### config.mk
export PLATFORM = ihp-sg13g2
export DESIGN_NAME = lockstep_compare_flat
export DESIGN_NICKNAME = d
export VERILOG_FILES = /design/src/rtl/lockstep_compare_if.sv /design/src/rtl/lockstep_compare.sv /design/src/flat_wrapper.sv
export SDC_FILE = /design/constraint.sdc
export NUM_CORES = 1
export LEC_CHECK = 0
export ABC_AREA = 1
export BUFFER_PORTS_ARGS = -buffer_cell sg13g2_buf_2
export CORE_UTILIZATION = 50
export CTS_CLUSTER_DIAMETER = 60
export CTS_CLUSTER_SIZE = 5
export DETAILED_ROUTE_END_ITERATION = 8
export GPL_TIMING_DRIVEN = 0
export HOLD_SLACK_MARGIN = 0.15
export PLACE_DENSITY = 0.89
export SETUP_SLACK_MARGIN = 0.02
export SLEW_MARGIN = 20
export SYNTH_ARGS = -nofsm -noshare
export SYNTH_HDL_FRONTEND = slang
export SYNTH_SLANG_ARGS = --single-unit
export TNS_END_PERCENT = 30
### constraint.sdc
create_clock -name clk_i -period 3.4 [get_ports clk_i]
set_clock_uncertainty 0.2 [all_clocks]
set_input_delay 0.51 -clock clk_i [delete_from_list [all_inputs] [get_ports clk_i]]
set_output_delay 0.51 -clock clk_i [all_outputs]
set_load 0.02 [all_outputs]
### src/rtl/lockstep_compare_if.sv
// OBI request type and the bundle of four time-aligned request channels
// (leading/trailing hart, instruction/data) that feeds the lockstep checker.
package lockstep_pkg;
    typedef struct packed {
        logic        req;
        logic [31:0] addr;
        logic        we;
        logic [3:0]  be;
        logic [31:0] wdata;
    } obi_req_t;
endpackage

interface lockstep_compare_if;
    lockstep_pkg::obi_req_t instr_a;
    lockstep_pkg::obi_req_t instr_b;
    lockstep_pkg::obi_req_t data_a;
    lockstep_pkg::obi_req_t data_b;

    modport master (output instr_a, output instr_b, output data_a, output data_b);
    modport slave  (input  instr_a, input  instr_b, input  data_a, input  data_b);
endinterface

### src/rtl/lockstep_compare.sv
// Lockstep checker: compares aligned leading/trailing hart OBI requests each
// cycle, counts mismatches and latches a sticky fault with address capture.
//
// state  | meaning
// IDLE   | lockstep disabled, no comparison
// WARMUP | upstream delay line filling, comparisons ignored for NCYCLES cycles
// CHECK  | requests compared every cycle, mismatches counted
// FAULT  | threshold reached; outputs and captures frozen until clear/reset
module lockstep_compare
    import lockstep_pkg::*;
#(
    parameter int unsigned NCYCLES       = 2,
    parameter int unsigned ERR_THRESHOLD = 1,
    parameter int unsigned CNT_W         = 8
) (
    input  logic                  clk_i,
    input  logic                  rst_i,
    input  logic                  enable_i,
    input  logic                  clear_i,
    lockstep_compare_if.slave     req_if,
    output logic                  mismatch_o,
    output logic [CNT_W-1:0]      mismatch_cnt_o,
    output logic                  fault_o,
    output logic                  fault_irq_o,
    output logic [31:0]           fault_addr_o,
    output logic [1:0]            fault_src_o,
    output logic [1:0]            state_o
);

    localparam int unsigned WARM_W = (NCYCLES > 1) ? $clog2(NCYCLES) : 1;
    localparam logic [WARM_W-1:0] WARM_LAST = WARM_W'(NCYCLES - 1);
    localparam logic [CNT_W-1:0]  CNT_THR   = CNT_W'(ERR_THRESHOLD);

    typedef enum logic [1:0] {
        ST_IDLE   = 2'd0,
        ST_WARMUP = 2'd1,
        ST_CHECK  = 2'd2,
        ST_FAULT  = 2'd3
    } state_t;

    state_t              state_q, state_d;
    logic [WARM_W-1:0]   warm_q, warm_d;
    logic [CNT_W-1:0]    cnt_q, cnt_d;
    logic [31:0]         addr_q, addr_d;
    logic [1:0]          src_q, src_d;
    logic                mis_q, mis_d;
    logic                irq_q, irq_d;

    logic                instr_mis;
    logic                data_mis;
    logic                cyc_mis;
    logic [CNT_W-1:0]    cnt_inc;

    // Read data is irrelevant to a request, so wdata only matters for writes.
    function automatic logic chan_mis(obi_req_t a, obi_req_t b);
        logic m;
        m = 1'b0;
        if (a.req != b.req) begin
            m = 1'b1;
        end else if (a.req) begin
            if ((a.addr != b.addr) || (a.we != b.we) || (a.be != b.be)) begin
                m = 1'b1;
            end else if (a.we && (a.wdata != b.wdata)) begin
                m = 1'b1;
            end
        end
        return m;
    endfunction

    assign instr_mis = chan_mis(req_if.instr_a, req_if.instr_b);
    assign data_mis  = chan_mis(req_if.data_a, req_if.data_b);
    assign cyc_mis   = instr_mis | data_mis;
    assign cnt_inc   = (&cnt_q) ? cnt_q : cnt_q + CNT_W'(1);

    always_ff @(posedge clk_i or posedge rst_i) begin
        if (rst_i) begin
            state_q <= ST_IDLE;
            warm_q  <= '0;
            cnt_q   <= '0;
            addr_q  <= '0;
            src_q   <= '0;
            mis_q   <= 1'b0;
            irq_q   <= 1'b0;
        end else begin
            state_q <= state_d;
            warm_q  <= warm_d;
            cnt_q   <= cnt_d;
            addr_q  <= addr_d;
            src_q   <= src_d;
            mis_q   <= mis_d;
            irq_q   <= irq_d;
        end
    end

    always_comb begin
        state_d = state_q;
        warm_d  = warm_q;
        cnt_d   = cnt_q;
        addr_d  = addr_q;
        src_d   = src_q;
        mis_d   = 1'b0;
        irq_d   = 1'b0;

        if (clear_i) begin
            state_d = ST_IDLE;
            cnt_d   = '0;
            addr_d  = '0;
            src_d   = '0;
        end else begin
            unique case (state_q)
                ST_IDLE: begin
                    if (enable_i) begin
                        state_d = ST_WARMUP;
                        warm_d  = '0;
                    end
                end
                ST_WARMUP: begin
                    if (!enable_i) begin
                        state_d = ST_IDLE;
                    end else if (warm_q == WARM_LAST) begin
                        state_d = ST_CHECK;
                    end else begin
                        warm_d = warm_q + WARM_W'(1);
                    end
                end
                ST_CHECK: begin
                    if (!enable_i) begin
                        state_d = ST_IDLE;
                    end else if (cyc_mis) begin
                        mis_d = 1'b1;
                        cnt_d = cnt_inc;
                        if (cnt_inc >= CNT_THR) begin
                            state_d = ST_FAULT;
                            irq_d   = 1'b1;
                            addr_d  = data_mis ? req_if.data_a.addr : req_if.instr_a.addr;
                            src_d   = {data_mis, instr_mis};
                        end
                    end
                end
                ST_FAULT: begin
                    state_d = ST_FAULT;
                end
                default: begin
                    state_d = ST_IDLE;
                end
            endcase
        end
    end

    assign mismatch_o     = mis_q;
    assign mismatch_cnt_o = cnt_q;
    assign fault_o        = (state_q == ST_FAULT);
    assign fault_irq_o    = irq_q;
    assign fault_addr_o   = addr_q;
    assign fault_src_o    = src_q;
    assign state_o        = state_q;

endmodule

### src/flat_wrapper.sv
// flat-port wrapper written by rule: the top's interface ports become plain ports
module lockstep_compare_flat import lockstep_pkg::*;
#(
    parameter int unsigned NCYCLES       = 2,
    parameter int unsigned ERR_THRESHOLD = 1,
    parameter int unsigned CNT_W         = 8
)
  (clk_i, rst_i, enable_i, clear_i, mismatch_o, mismatch_cnt_o, fault_o, fault_irq_o, fault_addr_o, fault_src_o, state_o, req_if_instr_a, req_if_instr_b, req_if_data_a, req_if_data_b);
  lockstep_compare_if req_if_i ();
  input  logic clk_i;
  input  logic rst_i;
  input  logic enable_i;
  input  logic clear_i;
  output logic mismatch_o;
  output logic [CNT_W-1:0] mismatch_cnt_o;
  output logic fault_o;
  output logic fault_irq_o;
  output logic [31:0] fault_addr_o;
  output logic [1:0] fault_src_o;
  output logic [1:0] state_o;
  input wire logic [$bits(req_if_i.instr_a)-1:0] req_if_instr_a;
  input wire logic [$bits(req_if_i.instr_b)-1:0] req_if_instr_b;
  input wire logic [$bits(req_if_i.data_a)-1:0] req_if_data_a;
  input wire logic [$bits(req_if_i.data_b)-1:0] req_if_data_b;
  assign req_if_i.instr_a = req_if_instr_a;
  assign req_if_i.instr_b = req_if_instr_b;
  assign req_if_i.data_a = req_if_data_a;
  assign req_if_i.data_b = req_if_data_b;
  lockstep_compare #(.NCYCLES(NCYCLES), .ERR_THRESHOLD(ERR_THRESHOLD), .CNT_W(CNT_W)) u_core (.clk_i(clk_i), .rst_i(rst_i), .enable_i(enable_i), .clear_i(clear_i), .req_if(req_if_i), .mismatch_o(mismatch_o), .mismatch_cnt_o(mismatch_cnt_o), .fault_o(fault_o), .fault_irq_o(fault_irq_o), .fault_addr_o(fault_addr_o), .fault_src_o(fault_src_o), .state_o(state_o));
endmodule
==> results of run 1 <==
## power breakdown
part / switching (mW) / internal [mW]
registers: 0.00839 / 0.760
clock network: 0.130 / 0.0993
logic: 0.194 / 0.212
total: 0.332 / 1.07
## worst max-delay path, stage by stage
cell and delay [ns]:
buf_2 0.06, nand2_1 0.12, a21oi_1 0.12, nand2_1 0.08, nor2_1 0.06, nand2_1 0.05, nor2_1 0.09, nor2b_2 0.13
nand2_2 0.09, nand2_2 0.09, buf_8 0.09, buf_1 0.24, buf_8 0.15, buf_1 0.17, nand2_1 0.10, o21ai_1 0.08
nand2_1 0.12, nand2_1 0.06
## flip-flops by register name (all words and copies together) (netlist names)
register	count
u_core.fault_addr_o	32
u_core.fault_src_o	2
u_core.mismatch_cnt_o	8
u_core.mismatch_o	1
u_core.state_o	2
u_core.warm_q	1
## per-layer routing
| metal | vias to the layer above | global-route usage [%] |
|---|---|---|
| Metal5 | - | 0 |
| Metal4 | 6 | 0.0856 |
| Metal3 | 253 | 23.8 |
| Metal2 | 2762 | 38.6 |
| Metal1 | 3090 | - |
## cell type report
class	instances	share of cell area, %
buffer	21	2.70
clock buffer	9	1.06
clock inverter	2	0.0886
inverter	70	3.43
multi-input combinational	587	42.8
sequential	46	18.3
timing repair buffer	400	31.6
## stage by stage
step                setup WS (ns)  power, mW  cell area (um2)  instances
finish                      0.920       1.40            12300       1135
global route                0.831       1.46            12300       1135
CTS                         0.984       1.40            12300       1135
detailed placement          0.746       1.16            11500       1082
global placement             1.26       1.14            11300       1054
floorplan                    1.68      0.958             8260        724
## worst max path at each step
stage | endpoint | slack (ns) | cells after the start
after floorplan | u_core.fault_addr_o[0] | 1.68 | 1
final | u_core.fault_addr_o[27] | 0.92 | 18
after global placement | u_core.fault_addr_o[27] | 1.26 | 14
after global routing | u_core.fault_addr_o[27] | 0.83 | 18
after detailed placement | u_core.fault_addr_o[27] | 0.75 | 18
after CTS | u_core.fault_addr_o[27] | 0.98 | 18
## cell usage in the layout (no fill, tap or decap)
master	netlist	routed
inv_2	22	22
nor2b_2	1	1
buf_8	9	9
nand4_1	1	1
nor3_1	5	5
xnor2_1	83	83
inv_1	48	50
nor2b_1	22	22
nor2_1	86	86
dlygate4sd3_1	0	42
nor2_2	4	4
o21ai_1	49	49
dfrbpq_1	46	46
buf_1	6	34
a22oi_1	2	2
or2_1	2	2
nand2_2	7	7
buf_4	4	13
nand3_1	56	56
nand2b_1	13	13
buf_2	2	332
a21oi_1	6	6
nand2_1	240	240
xor2_1	8	8
and2_1	2	2
## cells by family (layout without fill, tap and decap cells)
family / count (synthesis) / after routing / share of synthesized area, %
compound gates: 57 / 57 / 6.30
flops: 46 / 46 / 27.3
buf+inv: 91 / 502 / 9.11
simple gates: 439 / 439 / 41.3
xor+xnor: 91 / 91 / 16.0
## timing repair
| item | CTS | global route |
|---|---|---|
| hold buffers | 42 | 0 |
| setup buffers | 0 | 0 |
| endpoints found under the setup margin | 0 | 0 |
| resized for setup | 0 | 0 |
| hold endpoints to repair | 42 | 0 |
==> metrics.md, run 1 <==
| Metric | Value |
|---|---|
| Status | finished clean |
| Die area | ~27000 um2 |
| Vias | 6111 |
| Tcrit/Tclk final | between 70% and 80% |
| WS Path Type | in2reg |
| Syn_nets | 1008 |
| Hold Path Sink | u_core.mismatch_cnt_o[5] |
| GRT overflow | 0 |
| Root buf cell | buf_4 |
| Synth warn | 1 |
| Power Density | roughly 110 nW/um2 |
| Top cell type's share of synthesized area | ~27% |
| Final core utilization | 76.9% |
| Seq/Total Area, Yosys | between 20% and 30% |
| IO buf count | 330 |
| # IOs | about 330 |
| Post-Route Hold Slack | 0.157 ns |
| Die Span Y | 164 um |
| Clk Latency, worst-skew pair | roughly 0.24 ns |
| Fin. max-slew vios | 0 |
| R2R cell count | 12 |
| Overall die width | 164 um |
| Final Hold Vio Count | 0 |
| Worst slew pin tran | around 0.27 ns |
| H-tree depth | 3 |
| Hold Crit Class | reg2reg |
| Metal3 routed WL | 13.8 mm |
| DRC | 0 |
| Initial DRC Count | approximately 560 |
| Critical path capture point type | register |
| Mapped cell area | about 8300 um2 |
| Crit Reg-Reg Endpoint | u_core.fault_addr_o[14] |
| Area Growth Syn to Fin | 48.7% |
| Total area of sequential cells | 2250 um2 |
| DR vias/cell | roughly 5.4 |
| RSZ-0062 raised after global routing | false |
| Fin crit period | between 2 and 2.5 ns |
| Vias in the first global route | approximately 6000 |
| Core area | approximately 16000 um2 |
| Syn avg cell area | 11.4 um2 |
| Yosys reg bits | 46 |
| Max cap viols | 0 |
| Startpoint types | input pin |
| GP Congestion | about 0.65 |
| CTS clk-pin slew, worst paths | approximately 0.05 ns |
| CP startpoint | req_if_data_b[69] |
| Worst hold path depth | 2 |
| Maximum buffer depth of the clock tree | 2 |
| Reg2reg setup slack | around 1.4 ns |
| Largest cells by area after synthesis | dfrbpq_1, nand2_1, xnor2_1 |
| Final setup violation count | 0 |
| DP HPWL | 26.4 mm |
| Fin Setup TNS | 0 ns |
| Max-fanout violation count | 0 |
| Leak | roughly 320 nW |
| Layout cell share with drive strength beyond 1 | around a third |
| Row Count | 33 |
| CTS Buf Count | 9 |
| CP arrival | roughly 2.4 ns |
| Metal2 WL | between 15 and 20 mm |
| DR pass1 iterations | 5 |
| Worst Path Max Fanout | 8 |
| # diodes | 0 |
| Initial antenna violation count | 0 |
| Hold Path Origin | u_core.mismatch_cnt_o[5] |
| Highest metal used | Metal5 |
| Required time of the worst setup path | 3.33 ns |
| R2R Path Start | u_core.state_o[1] |
| Routed length per instance | between 20 and 30 um |
| Tapcell Cnt | 0 |
| Initial Util | 51.7% |
| F_max | 403 MHz |
| First-pass GRT wire length | between 40 and 50 mm |
| Worst VDD drop | slightly below 3 mV |
| Area of the multi-input gates | between 5000 and 6000 um2 |
| Synth area leader | dfrbpq_1 |
| DR WL Metal4 | between 1.5 and 2 mm |
| Post-Route WL | 30.9 mm |
| Slew margin rel. | slightly below 90% |
| Most frequent cell after synthesis | nand2_1 |
| Overall routing resource usage | around 15% |
| Largest net degree at the start of global routing | 9 |
| ANT nets after route | 0 |
| TritonCTS clock tree | built |
| Synth cell count leaders | nand2_1, nor2_1, xnor2_1 |
| # fillers | a little under 800 |
| Clock sinks | 46 |
| Gate Count Post-Synth | 724 |
| Predominant post-synthesis flop cell | dfrbpq_1 |
| Post-synth cell types | 24 |
| Final nets | approximately 1400 |
(Power assumes the default switching activity.)
==> inputs of run 2 (changes only) <==
Settings changed: ABC_AREA 1 to 0, CORE_UTILIZATION 50 to 44, PLACE_DENSITY 0.89 to 0.84.
Clock period 3.4 ns to 2.5 ns, I/O delays scaled along.
==> run 2 against run 1 <==
The flow now finishes with violations (negative setup slack). Register-to-register slack lost 1.1 ns. Worst setup slack worse by 0.94 ns. Die area decreased by 2.0%. Largest power group unchanged. Final area shrank 4.0%. Critical endpoint is now u_core.fault_addr_o[24]. Critical path type unchanged. Non-clock buffer count is 43 higher. Power up 24%. Core utilization decreased by 1.9 points.
==> metrics.md, run 2 <==
| Metric | Value |
|---|---|
| # diodes | 0 (unchanged) |
| Initial antenna violation count | 0 (unchanged) |
| Hold Crit Class | reg2reg |
| Seq/Total Area, Yosys | 31.8% (+4.5 points) |
| Tapcell Cnt | 0 (unchanged) |
| Status | finished, violations left |
| Post-synth cell types | 27 (+13%) |
| Max reg flops | 32 (unchanged) |
| Most frequent cell after synthesis | xor2_1 |
| Initial Util | 45.0% (-6.7 points) |
| Metal2 WL | 15.7 mm (+1.9%) |
| Routed length per instance | 34.6 um (+27%) |
| Final setup margin | -0.0154 ns (-0.936 ns) |
| First-pass GRT wire length | 44.4 mm (+1.8%) |
| DP HPWL | 25.2 mm (-4.6%) |
| Most frequent cells in the layout | buf_2, xor2_1, dlygate4sd3_1 |
| RSZ-0062 raised after global routing | true |
| Syn_nets | 777 (-23%) |
| Largest net degree at the start of global routing | 9 (unchanged) |
| Synth warn | 1 (unchanged) |
| DR pass1 iterations | 5 (unchanged) |
| F_max | a little under 400 MHz |
| ANT nets after route | 0 (unchanged) |
| Finished Layout Cells | 940 (-17%) |
| Largest cells by area after synthesis | dfrbpq_1, xor2_1, nand3_1 |
| Final core utilization | 74.9% (-1.9 points) |
| Startpoint types | input pin |
| Overall die width | 162 um (-1.0%) |
| Synth area leader | dfrbpq_1 |
| Clk Latency, worst-skew pair | 0.24 ns (about the same) |
| Top cell type's share of synthesized area | 31.8% (+4.5 points) |
| Die Span Y | 162 um (-1.0%) |
| Failing checks | negative setup slack |
| Overall routing resource usage | 15.5% (+0.32 points) |
| Gate Count Post-Synth | 493 (-32%) |
| # IOs | 331 (unchanged) |
| DR WL Metal4 | 3.21 mm (+110%) |
| Maximum buffer depth of the clock tree | 2 (unchanged) |
| CTS Buf Count | 9 (unchanged) |
| Predominant post-synthesis flop cell | dfrbpq_1 |
| IO buf count | 330 (unchanged) |
| DR vias/cell | 6.35 (+18%) |
| TritonCTS clock tree | built |
| CP arrival | 2.44 ns (+0.03 ns) |
| Row Count | 33 (unchanged) |
| Slew margin rel. | 88.7% (-0.34 points) |
| Leak | 360 nW (+12%) |
| GRT overflow | 0 (unchanged) |
| DRC | 0 (unchanged) |
| Placed cell count | 854 (-21%) |
| Synth cell count leaders | xor2_1, nand3_1, nand4_1 |
| Vias in the first global route | 5711 (-4.1%) |
| Fin. max-slew vios | 0 (unchanged) |
| Final setup violation count | 1 (+1) |
| Syn avg cell area | 14.4 um2 (+26%) |
| Vias | 5965 (-2.4%) |
| Max-fanout violation count | 0 (unchanged) |
| Initial DRC Count | 422 (-24%) |
| Power Density | 147 nW/um2 (+29%) |
| Final Hold Vio Count | 0 (unchanged) |
| Mapped cell area | 7090 um2 (-14%) |
| Worst slew pin tran | 0.283 ns (+0.00862 ns) |
| Die area | 26200 um2 (-2.0%) |
| Area Growth Syn to Fin | 66.5% |
| Tcrit/Tclk final | 101% |
| Worst Path Max Fanout | 8 (unchanged) |
| Post-Route WL | 32.5 mm (+5.3%) |
| Layout cell share with drive strength beyond 1 | 39.7% (+5.5 points) |
| Fin area | 11800 um2 (-4.0%) |
| Required time of the worst setup path | 2.42 ns (-0.91 ns) |
| Worst VDD drop | 5.59 mV (+93%) |
| WS Path Type | in2reg |
| Final nets | 1224 (-14%) |
| GP Congestion | 0.643 (-0.86%) |
| Root buf cell | buf_4 |
| Core area | 15700 um2 (-1.5%) |
| Fin crit period | between 2 and 3 ns |
| Critical path capture point type | register |
| Max cap viols | 0 (unchanged) |
| Leading cell type in the layout, fill and taps excluded | buf_2 |
| Yosys reg bits | 46 (unchanged) |
| Clock sinks | 46 (unchanged) |
| Metal3 routed WL | 13.4 mm (-2.7%) |
| H-tree depth | 3 (unchanged) |
| Cell Area, Placed | 10300 um2 (-10%) |
| CTS clk-pin slew, worst paths | 0.05 ns (about the same) |
run 2: cell types whose count changed in the layout (fill, tap and decap cells not counted), sizes merged, moves of 31 or more:
cell / previous run / this run
xnor2: 83 / 39
nor2: 90 / 6
xor2: 8 / 89
inv: 72 / 22
nand2: 247 / 49
dlygate4sd3: 42 / 73
nand4: 1 / 50
run 2: where the power goes:
part	internal [mW]	switching, mW
clock network	0.135	0.180
registers	0.999	0.00364
logic	0.235	0.187
run 2: path summary, 6_finish.rpt:
path                                         from                 endpoint  slack (ns)  cells after the start
setup / recovery                req_if_data_b[36]  u_core.fault_addr_o[24]       -0.02                     12
hold / removal             u_core.fault_addr_o[3]   u_core.fault_addr_o[3]        0.14                      2
setup reg to reg                u_core.state_o[1]  u_core.fault_addr_o[24]        0.30                     10
hold reg to reg            u_core.fault_addr_o[3]   u_core.fault_addr_o[3]        0.14                      2
max in group asynchronous                   rst_i  u_core.fault_addr_o[14]        1.17                      5
min in group asynchronous                   rst_i            u_core.warm_q        0.32                      3
run 2: area by class of cell:
type,instances,area (um2)
sequential,46,2250
clock inverter,2,10.9
buffer,28,316
timing repair buffer,436,4460
fill,666,3950
multi-input combinational,399,4520
clock buffer,9,131
inverter,20,109
run 2: kinds of logic after synthesis:
family / Yosys count / synth area share, %
flip-flops: 46 / 31.8
AND/OR/NAND/NOR: 223 / 29.5
buffers and inverters: 48 / 5.78
AO/OA/AOI/OAI: 47 / 6.47
multiplexers: 1 / 0.256
XOR/XNOR: 128 / 26.2
run 2: metal layers:
layer	part of all wire, %	global-route usage, %	up-vias
Metal1	-	-	2672
Metal2	48	39.0	2829
Metal4	9.9	2.44	9
Metal3	41	22.8	455
Metal5	0.36	0.0541	-
run 2: repair_timing:
action                     CTS  global route
setup endpoints to repair    0            21
hold endpoints to repair    37             2
resized for setup            0            19
hold buffers                71             3
setup buffers                0             1
run 2: through the flow:
| stage | power (mW) | worst slack, ns | hold slack, ns | TNS [ns] |
|---|---|---|---|---|
| after floorplan | 1.16 | 0.676 | 0.0909 | 0 |
| after detailed placement | 1.39 | -0.113 | 0.0928 | -0.570 |
| final | 1.74 | -0.0154 | 0.144 | -0.0154 |
| after global placement | 1.37 | 0.307 | 0.0944 | 0 |
| after global routing | 1.79 | -0.0858 | 0.144 | -0.402 |
| after CTS | 1.71 | 0.0756 | 0.151 | 0 |
run 2: worst max-delay path, cell delays in order:
cell and delay (ns):
buf_2 0.06, xor2_1 0.15, nor4_2 0.17, nand4_1 0.13, buf_2 0.12, nor4_1 0.27
a21oi_2 0.16, buf_1 0.16, buf_1 0.18, nand2_1 0.10, nand3_1 0.12, dlygate4sd3_1 0.43
==> inputs of run 3 (changes only) <==
Settings changed: ABC_AREA 0 to not set, CELL_PAD_IN_SITES_DETAIL_PLACEMENT set to 0, CELL_PAD_IN_SITES_GLOBAL_PLACEMENT set to 1, CORE_UTILIZATION 44 to 30, PLACE_DENSITY 0.84 to not set, PLACE_DENSITY_LB_ADDON set to 0.1.
==> run 3 against run 2 <==
The run now ends clean. Global-route usage fell by 4.1 points. Clock power rose by 50%. Critical endpoint is now u_core.fault_addr_o[14]. Flip-flop and latch count did not move. Sequential power barely moved. Final area fell by 4.6%. Largest cell class is now multi-input gates. Highest routed layer unchanged. Power rose by 7.4%.
==> metrics.md, run 3 (synthesis results as in run 2) <==
| Metric | Value |
|---|---|
| CTS Buf Count | 9 (unchanged) |
| Die area | 35600 um2 (+36%) |
| Initial antenna violation count | 0 (unchanged) |
| Max cap viols | 0 (unchanged) |
| Leading cell type in the layout, fill and taps excluded | buf_2 |
| Tapcell Cnt | 0 (unchanged) |
| Cell Area, Placed | 10300 um2 (unchanged) |
| Row Count | 40 (+21%) |
| Die Span Y | 189 um (+17%) |
| Maximum buffer depth of the clock tree | 2 (unchanged) |
| Final nets | 1189 (-2.9%) |
| IO buf count | 330 (unchanged) |
| GP Congestion | 0.612 (-4.7%) |
| Final core utilization | 48.6% (-26 points) |
| Slowest Stage Delay on Critical Path | 0.20 ns (-0.23 ns) |
| TritonCTS clock tree | built |
| Fin area | 11300 um2 (-4.6%) |
| CP max stage cell | nor4_2 |
| Final setup violation count | 0 (-1) |
| Core area | 23200 um2 (+47%) |
| CP top delay family | simple AND/OR/NAND/NOR gates |
| Worst slew pin tran | 0.289 ns (+0.00591 ns) |
| Hold Crit Class | reg2reg |
| Most frequent cells in the layout | buf_2, xor2_1, nand3_1 |
| DRC | 0 (unchanged) |
| Root buf cell | buf_8 |
| Clock sinks | 46 (unchanged) |
| GRT overflow | 0 (unchanged) |
| Initial Util | 30.6% (-14 points) |
| Post-Route WL | 31.6 mm (-2.8%) |
| CP arrival | 2.26 ns (-0.18 ns) |
| First-pass GRT wire length | 43.9 mm (-1.2%) |
| Max-fanout violation count | 0 (unchanged) |
| RSZ-0062 raised after global routing | true |
| Worst Path Max Fanout | 8 (unchanged) |
| Area Growth Syn to Fin | 58.8% |
| Post-Route Hold Slack | 0.144 ns (-0.0000160 ns) |
| Clk Latency, worst-skew pair | 0.17 ns (-0.07 ns) |
| F_max | 416 MHz (+4.5%) |
| Metal2 WL | 17.1 mm (+8.6%) |
| # diodes | 0 (unchanged) |
| CTS clk-pin slew, worst paths | 0.03 ns (-0.02 ns) |
| # IOs | 331 (unchanged) |
| Overall routing resource usage | 11.4% (-4.1 points) |
| ANT nets after route | 0 (unchanged) |
| Metal3 routed WL | 13.3 mm (-0.73%) |
| DR vias/cell | 5.67 (-11%) |
| Status | finished clean |
| Fin. max-slew vios | 0 (unchanged) |
| Buffers & Inverters on Critical Path | 6 (+1) |
| Routed length per instance | 34.9 um (+0.93%) |
| Vias in the first global route | 5477 (-4.1%) |
| Slew margin rel. | 88.5% (-0.24 points) |
| # fillers | 1492 (+120%) |
| Fin crit period | 2.41 ns (-0.109 ns) |
| DR WL Metal4 | 1.15 mm (-64%) |
| Crit-path cells | buf_2 -> xor2_1 -> nor4_2 -> nand4_1 -> nor4_2 -> a21o_1 -> buf_2 -> buf_8 -> buf_1 -> buf_4 -> buf_1 -> nand4_1 -> nand3_1 |
| WS Path Type | in2reg |
| Vias | 5130 (-14%) |
| Highest metal used | Metal5 |
| Worst VDD drop | 1.84 mV (-67%) |
| Layout cell share with drive strength beyond 1 | 41.0% (+1.3 points) |
| DP HPWL | 27.4 mm (+9.0%) |
| Required time of the worst setup path | 2.35 ns (-0.07 ns) |
| Total Power | 1.87 mW (+7.4%) |
| Leak | 799 nW (+120%) |
| Largest net degree at the start of global routing | 9 (unchanged) |
| Tcrit/Tclk final | 96.2% (-4.4 points) |
| Startpoint types | input pin |
| Power Density | 166 nW/um2 (+13%) |
| Final Hold Vio Count | 0 (unchanged) |
| Max reg flops | 32 (unchanged) |
| DR pass1 iterations | 4 (-1) |
| Critical path capture point type | register |
| H-tree depth | 3 (unchanged) |
| Overall die width | 189 um (+17%) |
| Initial DRC Count | 324 (-23%) |
run 3: cell type report:
cell class / count / area [um2] / area share (%)
Timing Repair Buffer: 401 / 3850 / 34.2
Clock inverter: 2 / 10.9 / 0.0967
Sequential cell: 46 / 2250 / 20.0
Buffer: 28 / 301 / 2.68
Clock buffer: 9 / 212 / 1.89
Inverter: 20 / 109 / 0.967
Multi-Input combinational cell: 399 / 4520 / 40.1
run 3: layer usage:
| metal | global-route usage (%) | vias to the layer above |
|---|---|---|
| Metal5 | 0 | - |
| Metal4 | 0.377 | 2 |
| Metal3 | 17.5 | 137 |
| Metal2 | 29.3 | 2389 |
| Metal1 | - | 2602 |
run 3: path summary, 6_finish.rpt:
check	from	end	slack, ns	cells past startpoint
hold reg to reg	u_core.fault_addr_o[9]	u_core.fault_addr_o[9]	0.14	2
hold / removal	u_core.fault_addr_o[9]	u_core.fault_addr_o[9]	0.14	2
setup / recovery	req_if_instr_a[59]	u_core.fault_addr_o[14]	0.09	13
max in group asynchronous	rst_i	u_core.fault_addr_o[21]	1.27	4
min in group asynchronous	rst_i	u_core.fault_addr_o[11]	0.42	3
setup reg to reg	u_core.state_o[1]	u_core.fault_addr_o[31]	0.34	11
run 3: repair_timing:
action / in CTS / in global routing
pin swaps: 1 / 3
hold endpoints to repair: 37 / 0
hold buffers: 37 / 0
resized for setup: 2 / 9
setup buffers: 1 / 2
endpoints found under the setup margin: 8 / 14
run 3: tightest hold or removal path, stage by stage, from the launching register on:
cell and delay (ns):
dfrbpq_1 0.19, nand4_1 0.05, nand3_1 0.07
run 3: report_power, final:
| part | internal, mW | switching, mW |
|---|---|---|
| clock | 0.268 | 0.205 |
| sequential | 1.00 | 0.00300 |
| combinational | 0.215 | 0.175 |
| total | 1.49 | 0.383 |
run 3: stage by stage:
stage                     worst slack (ns)  setup TNS, ns  instances
after detailed placement            -0.227          -2.51        854
after floorplan                      0.676              0        493
after global routing                0.0180              0        905
final                               0.0941              0        905
after global placement               0.137              0        823
after CTS                           0.0226              0        903
